--- src/rtl/sound_pkg.sv ---
// Shared types and the default note table for the sound-effect sequencer.
package sound_pkg;

   typedef enum logic [0:0] {
      StIdle = 1'b0,
      StPlay = 1'b1
   } state_e;

   typedef struct packed {
      logic [15:0] half_period;
      logic [7:0]  duration;
   } note_t;

   // A zero duration marks the end of an effect's note list.
   function automatic note_t note_lookup(input int unsigned effect, input int unsigned index);
      note_t n;
      n.half_period = 16'd0;
      n.duration    = 8'd0;
      case (effect)
         0: begin
            if (index == 0) begin n.half_period = 16'd100; n.duration = 8'd1; end
         end
         1: begin
            case (index)
               0: begin n.half_period = 16'd150; n.duration = 8'd2; end
               1: begin n.half_period = 16'd100; n.duration = 8'd2; end
               default: ;
            endcase
         end
         2: begin
            case (index)
               0: begin n.half_period = 16'd200; n.duration = 8'd2; end
               1: begin n.half_period = 16'd150; n.duration = 8'd2; end
               2: begin n.half_period = 16'd100; n.duration = 8'd4; end
               default: ;
            endcase
         end
         3: begin
            case (index)
               0: begin n.half_period = 16'd100; n.duration = 8'd4; end
               1: begin n.half_period = 16'd0;   n.duration = 8'd2; end
               2: begin n.half_period = 16'd250; n.duration = 8'd8; end
               default: ;
            endcase
         end
         default: ;
      endcase
      return n;
   endfunction

endpackage

--- src/rtl/tone_gen.sv ---
// Square-wave generator: half-period counter plus phase toggle, with load and enable.
module tone_gen #(
   parameter int unsigned PERIOD_W = 10
) (
   input  logic                clk,
   input  logic                rst,
   input  logic                load,
   input  logic                enable,
   input  logic [PERIOD_W-1:0] half_period,
   output logic                phase
);

   logic [PERIOD_W-1:0] cnt_q, cnt_d;
   logic                phase_q, phase_d;

   always_comb begin
      cnt_d   = cnt_q;
      phase_d = phase_q;
      if (load) begin
         cnt_d   = '0;
         phase_d = 1'b0;
      end else if (enable) begin
         // A zero half-period is a rest: hold the output low.
         if (half_period == '0) begin
            cnt_d   = '0;
            phase_d = 1'b0;
         end else if (cnt_q == half_period - PERIOD_W'(1)) begin
            cnt_d   = '0;
            phase_d = ~phase_q;
         end else begin
            cnt_d = cnt_q + PERIOD_W'(1);
         end
      end
   end

   always_ff @(posedge clk) begin
      if (rst) begin
         cnt_q   <= '0;
         phase_q <= 1'b0;
      end else begin
         cnt_q   <= cnt_d;
         phase_q <= phase_d;
      end
   end

   assign phase = phase_q;

endmodule

--- src/rtl/sound_seq.sv ---
// Priority sound-effect sequencer stepping a note table on vsync frame ticks.
// Optional SOUND_QUEUE_EN keeps one pending lower-priority trigger to play after the current effect.
module sound_seq
   import sound_pkg::*;
#(
   parameter int unsigned NUM_EFFECTS = 4,
   parameter int unsigned PERIOD_W    = 10,
   parameter int unsigned MAX_NOTES   = 4,
   parameter int unsigned DUR_W       = 4
) (
   input  logic                           clk,
   input  logic                           rst,
   input  logic                           vsync,
   input  logic [NUM_EFFECTS-1:0]         trigger,
   input  logic                           mute,
   output logic                           audio,
   output logic                           busy,
   output logic [$clog2(NUM_EFFECTS)-1:0] effect_id
);

   localparam int unsigned ID_W  = $clog2(NUM_EFFECTS);
   localparam int unsigned IDX_W = (MAX_NOTES > 1) ? $clog2(MAX_NOTES) : 1;

   state_e                 state_q, state_d;
   logic [NUM_EFFECTS-1:0] trig_q;
   logic                   vsync_q;
   logic [ID_W-1:0]        id_q, id_d;
   logic [IDX_W-1:0]       idx_q, idx_d;
   logic [DUR_W-1:0]       dur_q, dur_d;

   logic                   tick;
   logic                   trig_any;
   logic [ID_W-1:0]        trig_idx;
   logic                   accept;
   logic                   load_en;
   logic [ID_W-1:0]        load_id;
   logic                   tone_load;
   logic                   last_note;
   logic                   tone_phase;
   note_t                  cur_note, next_note, first_note;
   logic                   unused_note_bits;

   assign tick = vsync & ~vsync_q;

   always_comb begin
      trig_any = |trig_q;
      trig_idx = '0;
      for (int i = 0; i < NUM_EFFECTS; i++) begin
         if (trig_q[i]) trig_idx = ID_W'(i);
      end
   end

   assign accept = trig_any && ((state_q == StIdle) || (trig_idx >= id_q));

`ifdef SOUND_QUEUE_EN
   logic            pend_valid_q, pend_valid_d;
   logic [ID_W-1:0] pend_id_q, pend_id_d;
   logic            pend_start;

   assign pend_start = !accept && (state_q == StIdle) && pend_valid_q;

   always_comb begin
      pend_valid_d = pend_valid_q;
      pend_id_d    = pend_id_q;
      if (pend_start) pend_valid_d = 1'b0;
      if (trig_any && (state_q == StPlay) && !accept &&
          (!pend_valid_q || (trig_idx > pend_id_q))) begin
         pend_valid_d = 1'b1;
         pend_id_d    = trig_idx;
      end
   end

   always_ff @(posedge clk) begin
      if (rst) begin
         pend_valid_q <= 1'b0;
         pend_id_q    <= '0;
      end else begin
         pend_valid_q <= pend_valid_d;
         pend_id_q    <= pend_id_d;
      end
   end

   assign load_en = accept || pend_start;
   assign load_id = accept ? trig_idx : pend_id_q;
`else
   assign load_en = accept;
   assign load_id = trig_idx;
`endif

   assign cur_note   = note_lookup(32'(id_q), 32'(idx_q));
   assign next_note  = note_lookup(32'(id_q), 32'(idx_q) + 32'd1);
   assign first_note = note_lookup(32'(load_id), 32'd0);
   assign last_note  = (idx_q == IDX_W'(MAX_NOTES - 1)) || (next_note.duration == 8'd0);

   assign unused_note_bits = ^{cur_note, next_note, first_note};

   always_comb begin
      state_d   = state_q;
      id_d      = id_q;
      idx_d     = idx_q;
      dur_d     = dur_q;
      tone_load = 1'b0;
      if (load_en) begin
         // A new trigger overrides any frame tick or effect end in the same cycle.
         state_d   = StPlay;
         id_d      = load_id;
         idx_d     = '0;
         dur_d     = first_note.duration[DUR_W-1:0];
         tone_load = 1'b1;
      end else if ((state_q == StPlay) && tick) begin
         if (dur_q <= DUR_W'(1)) begin
            tone_load = 1'b1;
            if (last_note) begin
               state_d = StIdle;
               id_d    = '0;
               idx_d   = '0;
               dur_d   = '0;
            end else begin
               idx_d = idx_q + IDX_W'(1);
               dur_d = next_note.duration[DUR_W-1:0];
            end
         end else begin
            dur_d = dur_q - DUR_W'(1);
         end
      end
   end

   always_ff @(posedge clk) begin
      if (rst) begin
         state_q <= StIdle;
         trig_q  <= '0;
         vsync_q <= 1'b0;
         id_q    <= '0;
         idx_q   <= '0;
         dur_q   <= '0;
      end else begin
         state_q <= state_d;
         trig_q  <= trigger;
         vsync_q <= vsync;
         id_q    <= id_d;
         idx_q   <= idx_d;
         dur_q   <= dur_d;
      end
   end

   tone_gen #(
      .PERIOD_W (PERIOD_W)
   ) u_tone_gen (
      .clk         (clk),
      .rst         (rst),
      .load        (tone_load),
      .enable      (state_q == StPlay),
      .half_period (cur_note.half_period[PERIOD_W-1:0]),
      .phase       (tone_phase)
   );

   assign audio     = tone_phase & ~mute;
   assign busy      = (state_q == StPlay);
   assign effect_id = id_q;

endmodule

--- config.mk ---
export PLATFORM = asap7
export DESIGN_NAME = sound_seq
export DESIGN_NICKNAME = d
export VERILOG_FILES = /design/src/rtl/sound_pkg.sv /design/src/rtl/tone_gen.sv /design/src/rtl/sound_seq.sv
export SDC_FILE = /design/constraint.sdc
export NUM_CORES = 1
export LEC_CHECK = 0
export BUFFER_PORTS_ARGS = -buffer_cell BUFx2_ASAP7_75t_R
export CORE_MARGIN = 0.5
export CORE_UTILIZATION = 54
export CORNER = WC
export CTS_BUF_LIST = BUFx4_ASAP7_75t_R BUFx8_ASAP7_75t_R
export DETAILED_ROUTE_END_ITERATION = 6
export PLACE_DENSITY = 0.74
export RECOVER_POWER = 50
export SYNTH_ARGS = -nofsm -noshare
export SYNTH_HDL_FRONTEND = slang
export SYNTH_HIERARCHICAL = 1
export SYNTH_MINIMUM_KEEP_SIZE = 0
export SYNTH_SLANG_ARGS = --single-unit
--- constraint.sdc ---
# times in ps, capacitances in fF
create_clock -name clk -period 1220 [get_ports clk]
set_input_delay 0 -clock clk [delete_from_list [all_inputs] [get_ports clk]]
set_output_delay 0 -clock clk [all_outputs]
set_load 0.5 [all_outputs]
--- asap7_excerpts/config.mk ---
# Some lines of asap7/config.mk
# The design's config.mk overrides what is set with ?=.
export DONT_USE_CELLS          = *x1p*_ASAP7* *xp*_ASAP7*
export DONT_USE_CELLS          += SDF* ICG*
export MIN_ROUTING_LAYER       ?= M2
export MIN_CLK_ROUTING_LAYER   ?= M4
export MAX_ROUTING_LAYER       ?= M7
--- asap7_excerpts/tech.lef ---
# Some lines of asap7/lef/asap7_tech_1x_201209.lef
LAYER M1
  TYPE ROUTING ;
  DIRECTION VERTICAL ;
  PITCH 0.036 ;
  WIDTH 0.018 ;
END M1
LAYER M2
  TYPE ROUTING ;
  DIRECTION HORIZONTAL ;
  WIDTH 0.018 ;
  PITCH 0.045 0.036 ;
END M2
LAYER M3
  TYPE ROUTING ;
  DIRECTION VERTICAL ;
  PITCH 0.036 ;
  WIDTH 0.018 ;
END M3
LAYER M4
  TYPE ROUTING ;
  DIRECTION HORIZONTAL ;
  PITCH 0.048 ;
  WIDTH 0.024 ;
END M4
LAYER M5
  TYPE ROUTING ;
  DIRECTION VERTICAL ;
  PITCH 0.048 ;
  WIDTH 0.024 ;
END M5
LAYER M6
  TYPE ROUTING ;
  DIRECTION HORIZONTAL ;
  PITCH 0.064 ;
  WIDTH 0.032 ;
END M6
LAYER M7
  TYPE ROUTING ;
  DIRECTION VERTICAL ;
  PITCH 0.064 ;
  WIDTH 0.032 ;
  TYPE ROUTING ;
  DIRECTION VERTICAL ;
END M7
# Some lines of asap7/lef/asap7sc7p5t_28_R_1x_220121a.lef
SITE asap7sc7p5t
  CLASS CORE ;
  SIZE 0.054 BY 0.270 ;
END asap7sc7p5t
--- asap7_excerpts/setRC.tcl ---
# Some lines of asap7/setRC.tcl
# kohm/um and fF/um, for estimates until the routed wires are extracted.
set_layer_rc -layer M2 -resistance 4.62311E-02 -capacitance 1.84542E-01
set_layer_rc -layer M3 -resistance 3.63251E-02 -capacitance 1.53955E-01
set_layer_rc -layer M4 -resistance 2.03083E-02 -capacitance 1.89434E-01
set_layer_rc -layer M5 -resistance 1.93005E-02 -capacitance 1.71593E-01
set_layer_rc -layer M6 -resistance 1.18619E-02 -capacitance 1.76146E-01
set_layer_rc -layer M7 -resistance 1.25311E-02 -capacitance 1.47030E-01
set_wire_rc -signal -resistance 3.23151E-02 -capacitance 1.73323E-01
set_wire_rc -clock -resistance 5.13971E-02 -capacitance 1.44549E-01
--- asap7_excerpts/cells.lib ---
/* Parts of the Liberty data used for synthesis and timing (excerpt, values as in the source). It
   holds, for a selection of cell families, the type with the most total area after synthesis of run
   1. It also covers part of the worst setup path after layout of run 1. Some of that path's arcs
   have their delay table, in full. The other tables are samples, cut to their first index points.
   All files have the units and conditions of the first. Other cells, attributes and tables are
   omitted. */
/* asap7/lib/NLDM/asap7sc7p5t_AO_RVT_SS_nldm_211120.lib.gz */
library (asap7sc7p5t_AO_RVT_SS_nldm_211120) {
  delay_model : table_lookup;
  capacitive_load_unit (1,ff);
  leakage_power_unit : "1pW";
  time_unit : "1ps";
  voltage_unit : "1V";
  input_threshold_pct_fall : 50;
  input_threshold_pct_rise : 50;
  nom_temperature : 100;
  nom_voltage : 0.63;
  output_threshold_pct_fall : 50;
  output_threshold_pct_rise : 50;
  slew_lower_threshold_pct_fall : 10;
  slew_lower_threshold_pct_rise : 10;
  slew_upper_threshold_pct_fall : 90;
  slew_upper_threshold_pct_rise : 90;
  operating_conditions (PVT_0P63V_100C) {
    process : 1;
    temperature : 100;
    voltage : 0.63;
  }
  lu_table_template (delay_template_7x7_x1) {
    variable_1 : input_net_transition;
    variable_2 : total_output_net_capacitance;
  }
  cell (AO21x1_ASAP7_75t_R) {
    area : 0.08748;
    leakage_power () {
      value : 1595.57;
    }
    pin (Y) {
      direction : output;
      function : "(A1 * A2) + (B)";
    }
    pin (A1) {
      direction : input;
      capacitance : 0.514506;
      rise_capacitance : 0.514506;
      fall_capacitance : 0.50706;
    }
    pin (A2) {
      direction : input;
      capacitance : 0.528252;
      rise_capacitance : 0.528014;
      fall_capacitance : 0.528252;
    }
    pin (B) {
      direction : input;
      capacitance : 0.529141;
      rise_capacitance : 0.525341;
      fall_capacitance : 0.529141;
    }
  }
  cell (AO21x2_ASAP7_75t_R) {
    area : 0.10206;
    pin (Y) {
      direction : output;
      function : "(A1 * A2) + (B)";
      timing () {
        related_pin : "A2";
        timing_sense : positive_unate;
        timing_type : combinational;
        cell_rise (delay_template_7x7_x1) {
          index_1 ("5, 10, 20, 40, 80, 160, 320");
          index_2 ("1.44, 2.88, 5.76, 11.52, 23.04, 46.08, 92.16");
          values ( \
            "29.2561, 35.0156, 45.091, 63.985, 101.076, 174.937, 322.461", \
            "30.8623, 36.6639, 46.7387, 65.6354, 102.738, 176.552, 324.034", \
            "34.1196, 39.844, 49.9204, 68.8349, 105.937, 179.806, 327.33", \
            "40.4318, 46.1308, 56.1774, 75.0412, 112.165, 186.048, 333.577", \
            "50.1129, 56.0026, 66.2054, 85.094, 122.195, 196.065, 343.613", \
            "63.6053, 69.4848, 80.0407, 98.9546, 136.114, 209.82, 357.257", \
            "81.7048, 88.4968, 99.2418, 118.255, 155.463, 229.616, 377.345" \
          );
        }
      }
    }
    pin (A1) {
      direction : input;
      capacitance : 0.514953;
      rise_capacitance : 0.514953;
      fall_capacitance : 0.508024;
    }
    pin (A2) {
      direction : input;
      capacitance : 0.529686;
      rise_capacitance : 0.529686;
      fall_capacitance : 0.529582;
    }
    pin (B) {
      direction : input;
      capacitance : 0.530288;
      rise_capacitance : 0.526534;
      fall_capacitance : 0.530288;
    }
  }
}
/* asap7/lib/NLDM/asap7sc7p5t_SEQ_RVT_SS_nldm_220123.lib */
library (asap7sc7p5t_SEQ_RVT_SS_nldm_220123) {
  power_lut_template (passive_power_template_7x1) {
    variable_1 : input_transition_time;
  }
  cell (DFFHQNx1_ASAP7_75t_R) {
    area : 0.2916;
    leakage_power () {
      value : 3148.24;
    }
    pin (QN) {
      direction : output;
      function : "IQN";
    }
    pin (CLK) {
      direction : input;
      capacitance : 0.446638;
      rise_capacitance : 0.446567;
      fall_capacitance : 0.446638;
      internal_power () {
        when : "(!D * !QN)";
        fall_power (passive_power_template_7x1) {
          index_1 ("5, 10, 20");
          values ( \
            "0.451302, 0.449199, 0.445102" \
          );
        }
      }
    }
    pin (D) {
      direction : input;
      capacitance : 0.524726;
      rise_capacitance : 0.524726;
      fall_capacitance : 0.518657;
    }
    ff (IQN,IQNN) {
      clocked_on : "CLK";
      next_state : "!D";
    }
  }
}
/* asap7/lib/NLDM/asap7sc7p5t_SIMPLE_RVT_SS_nldm_211120.lib.gz */
library (asap7sc7p5t_SIMPLE_RVT_SS_nldm_211120) {
  lu_table_template (delay_template_7x7_x1) {
    variable_1 : input_net_transition;
    variable_2 : total_output_net_capacitance;
  }
  cell (AND2x2_ASAP7_75t_R) {
    area : 0.08748;
    leakage_power () {
      value : 2258.46;
    }
    pin (Y) {
      direction : output;
      function : "(A * B)";
    }
    pin (A) {
      direction : input;
      capacitance : 0.447496;
      rise_capacitance : 0.447496;
      fall_capacitance : 0.437154;
    }
    pin (B) {
      direction : input;
      capacitance : 0.490388;
      rise_capacitance : 0.489888;
      fall_capacitance : 0.490388;
    }
  }
  cell (OR5x1_ASAP7_75t_R) {
    area : 0.11664;
    pin (Y) {
      direction : output;
      function : "(A) + (B) + (C) + (D) + (E)";
      timing () {
        related_pin : "D";
        timing_sense : positive_unate;
        timing_type : combinational;
        cell_rise (delay_template_7x7_x1) {
          index_1 ("5, 10, 20, 40, 80, 160, 320");
          index_2 ("0.72, 1.44, 2.88, 5.76, 11.52, 23.04, 46.08");
          values ( \
            "26.6879, 32.0068, 41.7503, 60.5605, 97.6373, 171.409, 318.664", \
            "28.4127, 33.7214, 43.4948, 62.2972, 99.3708, 173.138, 320.393", \
            "32.2225, 37.5034, 47.2581, 66.0736, 103.152, 176.917, 324.175", \
            "39.4509, 44.6891, 54.3976, 73.1598, 110.257, 184.039, 331.303", \
            "50.9423, 56.2998, 65.9813, 84.791, 121.896, 195.693, 342.967", \
            "66.7236, 72.3455, 82.1764, 100.92, 138.09, 211.944, 359.219", \
            "88.094, 94.3531, 104.661, 123.527, 160.647, 234.693, 382.049" \
          );
        }
      }
    }
    pin (A) {
      direction : input;
      capacitance : 0.483058;
      rise_capacitance : 0.483058;
      fall_capacitance : 0.480976;
    }
    pin (B) {
      direction : input;
      capacitance : 0.434739;
      rise_capacitance : 0.428503;
      fall_capacitance : 0.434739;
    }
    pin (C) {
      direction : input;
      capacitance : 0.433194;
      rise_capacitance : 0.425076;
      fall_capacitance : 0.433194;
    }
    pin (D) {
      direction : input;
      capacitance : 0.434474;
      rise_capacitance : 0.424912;
      fall_capacitance : 0.434474;
    }
    pin (E) {
      direction : input;
      capacitance : 0.47167;
      rise_capacitance : 0.461119;
      fall_capacitance : 0.47167;
    }
  }
  cell (XNOR2x2_ASAP7_75t_R) {
    area : 0.16038;
    leakage_power () {
      value : 3279.96;
    }
    pin (Y) {
      direction : output;
      function : "(A * B) + (!A * !B)";
    }
    pin (A) {
      direction : input;
      capacitance : 0.902191;
      rise_capacitance : 0.901377;
      fall_capacitance : 0.902191;
    }
    pin (B) {
      direction : input;
      capacitance : 0.858791;
      rise_capacitance : 0.858791;
      fall_capacitance : 0.773648;
    }
  }
}
# Cells and area after synthesis of run 1, for the excerpt's cell types
# synth_cells_by_type
lib_cell	count	area_um2
DFFHQNx1	25	7.290
AND2x2	16	1.400
AO21x1	16	1.400
XNOR2x2	8	1.283
OR5x1	6	0.700
AO21x2	3	0.306
types not in the excerpt (32)	153	14.507
total	227	26.886

# Cell delays on the worst setup path of the routed design of run 1
# With extracted wires. A load is pins plus wire; the timer also models wire resistance, so a delay can differ from the table's value at that load.
# layout_launch
path_type	register to register
launch_clock_arrival_ps	76.8
# layout_arcs
lib_cell	arc	edges	input_wire_delay_ps	input_slew_ps	fanout	output_load_fF	arc_delay_ps
DFFHQNx1	CLK to QN	rise to rise	0.0	41.2	10	7.07	130.9
INVx1	A to Y	rise to fall	0.7	118.9	8	5.34	69.4
OA211x2	C to Y	fall to fall	0.5	81.4	2	1.18	82.1
AO21x1	B to Y	fall to fall	0.1	24.6	11	7.35	70.0
OR3x1	A to Y	fall to fall	1.7	84.7	7	5.83	89.8
NOR2x1	B to Y	fall to rise	0.6	71.9	4	2.12	38.4
OR5x1	D to Y	rise to rise	0.2	51.2	1	0.64	42.1
AND4x1	C to Y	rise to rise	0.1	17.9	2	1.67	53.8
AO211x2	A1 to Y	rise to rise	0.0	36.2	4	2.27	52.3
AO21x2	A2 to Y	rise to rise	0.1	26.7	8	5.55	50.5
AND3x1	A to Y	rise to rise	1.7	49.3	1	0.66	43.8
# layout_path_end
arrival_time_ps	805.6
required_ps	1279.9
setup_slack_ps	474.2

==> results.md, run 1 <==
* Die width at 8.06 um
* Pint at 29.7 uW
* Die ar. at 64.9 um2
* XOR/XNOR Fraction of Synth Area at 0.0841
* Final setup TNS at 0 ps
* CP max stage cell: DFFHQNx1
* Antenna fix cells at 0
* Total core area at 47.0 um2
* Synth warnings at 33
* Actual transition at the worst max-transition pin at 144 ps
* CTS tree: done
* Initial Util at 0.572
* CTS HTree Levels at 1
* Max VDD drop at 500 uV
* Top cell type by total area after synthesis: DFFHQNx1
* DRT Pass-1 Iters at 3
* Commonest cells in the netlist: DFFHQNx1, INVx1, AND2x2, AO21x1, AND3x1
* Comb pwr share at 0.290
* Most used flip-flop cell after synthesis: DFFHQNx1
* R2R setup slack at 474 ps
* R2r startpoint: effect_id[0]$_SDFFE_PP0P_
* Worst R2R End: u_tone_gen/cnt_q[7]$_SDFFE_PP0P_
* Share of synthesized registers carrying an async set or reset at 0
* Pleak at 349 nW
* Worst clock skew at 3.35 ps
* Post-synthesis register bit count at 25
* RSZ-0062 raised after global routing: no
* Port bufs at 11
* Area grow syn2layout at 10.2%
* Share of cells above drive strength 1 at 0.363
* CP endpoint kind: register
* Worst-path clk slew at 41 ps
* Post-synthesis sequential area ratio at 0.271
* WL per Instance at 1.44 um
* Final antenna-violating net count at 0
* GRT overflow at 0
* Flop pwr share at 0.486
* Final hold violation count at 0
* Clk pwr share at 0.225
* Crit path DAT at 806 ps
* CP Class: reg2reg
* # fillers at 282
* Number of global-route vias before repair at 1760
* Crit-path cells: INVx1 > OA211x2 > AO21x1 > OR3x1 > NOR2x1 > OR5x1 > AND4x1 > AO211x2 > AO21x2 > AND3x1
* First-pass GRT wire length at 731 um
* Post-CTS setup buffer count at 0
* GPL Wtd Cong at 0.512
* Adder-cell share of the synthesized area at 0.00488
* Final Critical Period at 746 ps
* CTS Buffer Depth at 2
* Switching power share of the total at 0.309
* Vias per cell at 6.37
* Simple-gate portion of the synthesized area at 0.337
* Routed WL at 434 um
* Largest net degree at the start of global routing at 15
* Clk sinks at 25
* Die Span Y at 8.06 um
* Iter 0 DRT Violations at 34
* Cts bufs inserted at 3
* Post-Syn Instances at 227
* Startpoint types: register
* Max frequency at 1340 MHz
* Switching pwr at 13.4 uW
* Avg Inst Size Synth at 0.118 um2
* Largest cells by area after synthesis: DFFHQNx1, AND2x2, AO21x1, AND3x1, XNOR2x2
* Final #Nets at 260
* # DRC at 0
* Worst-skew pair later-pin latency at 77 ps
* FF-to-FF path depth at 10
* Compound-cell area share of the yosys netlist at 0.207
* Period utilisation layout at 0.611
* Data required, critical path at 1280 ps
* Hpwl dp at 321 um
* Critical path startpoint: effect_id[0]$_SDFFE_PP0P_
* Post-synthesis instance area at 26.9 um2
* Root Buffer: BUFx4
* Pwr dens at 1470 mW/mm2
* Final Setup Violations at 0
* Via count at 1916
* I/O Pins at 12
* Crit-path max cell delay at 131 ps
* Yosys cell types at 38
* CTS resizes at 0
* Setup crit end: u_tone_gen/cnt_q[7]$_SDFFE_PP0P_
* Fin. max-slew vios at 0
* Status: finished clean
* Finished Core Util at 0.630
* GRT Resource Usage Total at 0.0848
* Maximum fanout along the worst path at 11
* Relative slew margins at 0.549
* # rows at 25
* Max-cap violation count at 0
* Area fraction of the dominant cell type after synthesis at 0.271
* HP Class: in2reg
* Largest family of logic cells by synthesized area: simple AND/OR/NAND/NOR gates
[metal layers]
layer	wire, um	vias to the layer above	GRT usage
M1	-	827	-
M2	188	1004	0.216
M3	202	76	0.161
M4	38	9	0.0158
M5	5	0	0.0172
M6	0	0	0
M7	0	-	0
[worst min path at each step]
stage                     startpoint               endpoint  slack (ps)  cells after the start
final                            rst  dur_q[0]$_SDFFE_PP0P_           1                      4
after global routing             rst  dur_q[0]$_SDFFE_PP0P_           1                      4
after CTS                        rst  dur_q[0]$_SDFFE_PP0P_         0.4                      4
after detailed placement  trigger[3]   trig_q[3]$_SDFF_PP0_          35                      2
after global placement    trigger[3]   trig_q[3]$_SDFF_PP0_          35                      2
after floorplan           trigger[0]   trig_q[0]$_SDFF_PP0_          10                      1
[repair_timing]
item | 4_1_cts | 5_1_grt
hold endpoints to repair | 12 | 0
hold buffers | 16 | 0
setup endpoints to repair | 0 | 0
[layout make-up]
type	instances	area, um2	area share
tap	50	1.46	0.0492
inverter	26	1.14	0.0384
multi-input combinational	160	17.0	0.574
tie	9	0.394	0.0133
clock buffer	3	0.306	0.0103
sequential	25	7.29	0.246
clock inverter	1	0.0583	0.00197
timing repair buffer	27	1.97	0.0664
[logic make-up after synthesis]
group	after synthesis
and+or+nand+nor	96
AOI/OAI and AO/OA	49
buffers and inverters	41
xor gates and xnor gates	14
adders and majority gates	1
DFF	25
other	1
[layout by cell type, fill, tap and decap left out, types with 2 or more instances in the layout]
cell type,netlist,layout
AO22x1,2,2
AOI21x1,5,5
AND4x1,5,5
OR2x2,7,7
OAI21x1,4,4
AND2x2,16,16
AND4x2,2,2
AO21x2,3,3
AO21x1,16,16
OA21x2,4,4
XNOR2x2,8,8
OR4x2,4,4
OR3x1,12,12
NAND2x1,12,12
AND3x1,15,15
BUFx2,7,27
BUFx4,0,3
OA211x2,6,6
DFFHQNx1,25,25
XOR2x2,5,5
AO32x1,4,4
TIELOx1,1,9
NOR2x1,10,10
OR5x1,6,6
OR4x1,4,4
INVx1,25,26
[worst max-delay path: cells and delay by family, from the launching register on]
family | cells | cell delay, ps
AOI/OAI and AO/OA | 4 | 255
buffers and inverters | 1 | 69
DFF | 1 | 131
and+or+nand+nor | 5 | 268
[per-stage QoR]
stage	std cells	setup WS (ps)	instance area, um2	hold WS (ps)	power, mW
after detailed placement	281	507	28.1	35.4	0.0338
final	301	474	29.6	1.16	0.0435
after CTS	301	501	29.6	0.429	0.0435
after global placement	281	515	28.1	35.2	0.0338
after floorplan	235	551	27.2	9.63	0.0332
after global routing	301	443	29.6	1.45	0.0448
[state kept, by name, indices dropped and copies added (netlist names)]
register          count
busy                  1
vsync_q               1
effect_id             2
idx_q                 2
trig_q                4
u_tone_gen/phase      1
dur_q                 4
u_tone_gen/cnt_q     10
[power by group through the flow]
stage                     Sequential (mW)  Clock [mW]  Combinational (mW)
after global placement             0.0219           0              0.0118
after detailed placement           0.0219           0              0.0119
after CTS                          0.0211     0.00982              0.0126
after global routing               0.0212      0.0104              0.0133
after floorplan                    0.0213           0              0.0119
final                              0.0211     0.00977              0.0126
No activity file was read; power rests on OpenSTA's default activity.
==> inputs of run 2 (changes only) <==
PLACE_DENSITY = 0.77   (was 0.74)
clock period = 680 ps   (was 1220 ps; I/O delays follow)
==> results.md, run 2 (synthesis results as in run 1) <==
* # DRC at 0
* Port bufs at 11
* Relative slew margins at 0.656
* Largest net degree at the start of global routing at 14
* Clk sinks at 25
* Iter 0 DRT Violations at 27
* Layout Cells excl Fill at 310
* Max VDD drop at 776 uV
* RSZ-0062 raised after global routing: no
* Top reg by flops: u_tone_gen/cnt_q
* Worst clock skew at 4.97 ps
* Initial Util at 0.572
* CTS HTree Levels at 1
* Most frequent cells in the layout: BUFx2, INVx1, DFFHQNx1
* Die width at 8.06 um
* I/O Pins at 12
* Final Critical Period at 651 ps
* Max frequency at 1540 MHz
* Die ar. at 64.9 um2
* Place WS at 36.0 ps
* Number of global-route vias before repair at 1767
* Fin. max-slew vios at 0
* Status: finished clean
* Hold path depth at 4
* Most common cell after layout, fill and taps aside: BUFx2
* Worst-path clk slew at 41 ps
* Period utilisation layout at 0.958
* GRT Resource Usage Total at 0.0883
* Antenna fix cells at 0
* Actual transition at the worst max-transition pin at 110 ps
* Crit path DAT at 728 ps
* WL per Instance at 1.43 um
* Maximum fanout along the worst path at 7
* Share of cells above drive strength 1 at 0.381
* CTS resizes at 0
* # rows at 25
* Multi-input logic area at 17.0 um2
* Routed WL at 442 um
* # fillers at 266
* Root Buffer: BUFx4
* Final antenna-violating net count at 0
* Startpoint types: register
* Total core area at 47.0 um2
* PnR worst setup slack at 28.6 ps
* First-pass GRT wire length at 746 um
* DRT Pass-1 Iters at 2
* Largest regs: u_tone_gen/cnt_q (10), dur_q (4), trig_q (4)
* HP Class: in2reg
* Max-cap violation count at 0
* Area grow syn2layout at 12.6%
* Cts bufs inserted at 3
* Register area at 7.29 um2
* Max FFs per register at 10
* Pleak at 360 nW
* Data required, critical path at 757 ps
* FF-to-FF path depth at 10
* Die Span Y at 8.06 um
* Final Setup Violations at 0
* Final hold violation count at 0
* CTS tree: done
* Hpwl dp at 336 um
* Pwr dens at 2640 mW/mm2
* Vias per cell at 6.49
* GPL Wtd Cong at 0.545
* CP endpoint kind: register
* Worst-skew pair later-pin latency at 78 ps
* GRT overflow at 0
* CP Class: reg2reg
* Placed Cells at 289
* Final setup TNS at 0 ps
* CTS Buffer Depth at 2
* Via count at 2012
* Final #Nets at 269
-- run 2: what timing repair did --
item                                   in CTS  in global routing
setup buffers                               0                  0
hold buffers                               17                  0
endpoints found under the hold margin      12                  0
-- run 2: worst max-delay path, stage by stage, from the launching register on --
cell and delay [ps]:
DFFHQNx1 113, BUFx2 57, XOR2x2 45, AO32x1 54, OR3x1 78, OR2x2 57, OR5x1 72, AND4x2 35
AO211x2 41, OA211x2 57, AO21x2 39
-- run 2: path summary, 6_finish.rpt --
path                            startpoint                               end  slack [ps]
min                                  vsync                vsync_q$_SDFF_PP0_           6
min reg2reg  u_tone_gen/phase$_SDFFE_PP0P_     u_tone_gen/phase$_SDFFE_PP0P_         107
max reg2reg          idx_q[1]$_SDFFE_PP0P_  u_tone_gen/cnt_q[2]$_SDFFE_PP0P_          29
max                  idx_q[1]$_SDFFE_PP0P_  u_tone_gen/cnt_q[2]$_SDFFE_PP0P_          29
-- run 2: cell type report --
class / instances / share of cell area
Sequential cell: 25 / 0.241
Clock buffer: 4 / 0.0135
Timing Repair Buffer: 36 / 0.0867
Tap cell: 50 / 0.0482
Multi-Input combinational cell: 160 / 0.560
Inverter: 26 / 0.0376
Tie cell: 9 / 0.0130
-- run 2: power breakdown --
group          leakage (nW)  switching, mW  internal (mW)
Sequential             66.5        0.00177         0.0355
Clock                  6.60         0.0104        0.00831
Combinational           287         0.0116         0.0119
-- run 2: layer usage --
metal,vias to the layer above,wire length [um],GRT usage
M1,844,-,-
M2,1058,187,0.221
M3,97,206,0.165
M4,13,37,0.0221
M5,0,10,0.0205
M6,0,0,0
M7,-,0,0
-- run 2: per-stage QoR --
| step | util | hold slack (ps) | area, um2 | power, mW |
|---|---|---|---|---|
| finish | 0.644 | 6.11 | 30.3 | 0.0798 |
| detailed placement | 0.610 | 35.5 | 28.7 | 0.0612 |
| global placement | 0.610 | 35.2 | 28.7 | 0.0611 |
| global route | 0.644 | 4.56 | 30.3 | 0.0823 |
| CTS | 0.645 | 4.83 | 30.3 | 0.0800 |
| floorplan | - | 9.63 | 27.2 | 0.0593 |
==> inputs of run 3 (changes only) <==
RECOVER_POWER = 25   (was 50)
==> results.md, run 3 (synthesis results as in run 1) <==
* Area grow syn2layout at 12.8%
* Crit-path max cell delay at 113 ps
* Worst-path clk slew at 41 ps
* Die ar. at 64.9 um2
* Die width at 8.06 um
* Register area at 7.29 um2
* GPL Wtd Cong at 0.545
* Final antenna-violating net count at 0
* Vias per cell at 6.51
* Final Setup Violations at 0
* CP endpoint kind: register
* CTS resizes at 0
* Iter 0 DRT Violations at 24
* WL per Instance at 1.43 um
* Pwr dens at 2640 mW/mm2
* CP max stage cell: DFFHQNx1
* Top reg by flops: u_tone_gen/cnt_q
* Relative slew margins at 0.655
* Final hold violation count at 0
* Worst clock skew at 4.81 ps
* Post-route M2 wirelength at 191 um
* # DRC at 0
* GRT overflow at 0
* CP Class: reg2reg
* Final setup TNS at 0 ps
* Max-cap violation count at 0
* Total core area at 47.0 um2
* Startpoint types: register
* I/O Pins at 12
* CTS Buffer Depth at 2
* Period utilisation layout at 0.957
* Multi-input logic area at 17.0 um2
* Actual transition at the worst max-transition pin at 110 ps
* RSZ-0062 raised after global routing: no
* Pleak at 361 nW
* Hpwl dp at 336 um
* CTS tree: done
* Maximum fanout along the worst path at 7
* Largest regs: u_tone_gen/cnt_q (10), dur_q (4), trig_q (4)
* Most frequent cells in the layout: BUFx2, INVx1, DFFHQNx1
* Number of global-route vias before repair at 1767
* M3 WL at 208 um
* Final #Nets at 269
* CTS HTree Levels at 1
* Crit path DAT at 728 ps
* GRT Resource Usage Total at 0.0883
* Family with the most delay on the worst path: simple AND/OR/NAND/NOR gates
* Share of cells above drive strength 1 at 0.385
* # fillers at 265
* Antenna fix cells at 0
* First-pass GRT wire length at 746 um
* Power Total at 80.0 uW
* Cts bufs inserted at 3
* # rows at 25
* HP Class: in2reg
* Routed WL at 444 um
* Port bufs at 11
* Top Metal Used: M5
* Initial Util at 0.572
* Root Buffer: BUFx4
* Largest net degree at the start of global routing at 14
* Crit-path cells: BUFx2 > XOR2x2 > AO32x1 > OR3x1 > OR2x2 > OR5x1 > AND4x2 > AO211x2 > OA211x2 > AO21x2
* Max FFs per register at 10
* Die Span Y at 8.06 um
* Worst-skew pair later-pin latency at 78 ps
* Fin. max-slew vios at 0
* Status: finished clean
* Final Critical Period at 651 ps
* Routed length on M4 at 34 um
* Most common cell after layout, fill and taps aside: BUFx2
* Max frequency at 1540 MHz
* Clk sinks at 25
* Max VDD drop at 775 uV
* Via count at 2017
* Data required, critical path at 757 ps
* Buf/Inv on CP at 1
* DRT Pass-1 Iters at 2
* Finished Core Util at 0.645
[run 3: metrics by stage]
stage / std cells / cell area [um2] / hold WS [ps] / worst slack (ps)
4_1_cts: 310 / 30.3 / 4.83 / 30.3
6_report: 310 / 30.3 / 5.91 / 28.9
3_3_place_gp: 289 / 28.7 / 35.2 / 38.6
5_1_grt: 310 / 30.3 / 4.56 / 8.42
2_1_floorplan: 235 / 27.2 / 9.63 / 11.2
3_5_place_dp: 289 / 28.7 / 35.5 / 36.0
[run 3: worst register-to-register path: cells and delay by family, from the launching register on]
family	cells	stage delay, ps
AOI/OAI and AO/OA	4	191
and+or+nand+nor	4	244
DFF	1	113
xor gates and xnor gates	1	45
buffers and inverters	1	57
[run 3: path summary, 6_finish.rpt]
kind | from | end | slack [ps] | cells past startpoint
worst min register to register | u_tone_gen/phase$_SDFFE_PP0P_ | u_tone_gen/phase$_SDFFE_PP0P_ | 107 | 2
worst min-delay path | vsync | vsync_q$_SDFF_PP0_ | 6 | 4
worst max register to register | idx_q[1]$_SDFFE_PP0P_ | u_tone_gen/cnt_q[2]$_SDFFE_PP0P_ | 29 | 10
worst max-delay path | idx_q[1]$_SDFFE_PP0P_ | u_tone_gen/cnt_q[2]$_SDFFE_PP0P_ | 29 | 10
[run 3: timing repair]
action                                 4_1_cts  5_1_grt
setup buffers                                0        0
endpoints found under the hold margin       12        0
hold buffers                                17        0
[run 3: cell type report]
class / count / share of cell area
Clock buffer: 4 / 0.0135
Inverter: 26 / 0.0375
Multi-Input combinational cell: 160 / 0.561
Sequential cell: 25 / 0.240
Tap cell: 50 / 0.0481
Tie cell: 9 / 0.0130
Timing Repair Buffer: 36 / 0.0865
[run 3: power by group]
| group | total (mW) | leakage, nW | internal [mW] | switching, mW |
|---|---|---|---|---|
| Combinational | 0.0239 | 288 | 0.0119 | 0.0117 |
| Sequential | 0.0373 | 66.5 | 0.0355 | 0.00177 |
| Clock | 0.0187 | 6.60 | 0.00831 | 0.0104 |
[run 3: layer usage]
metal  track usage  up-vias
M1               -      844
M2           0.221     1069
M7               0        -
M3           0.165       91
M4          0.0221       13
M5          0.0205        0
M6               0        0
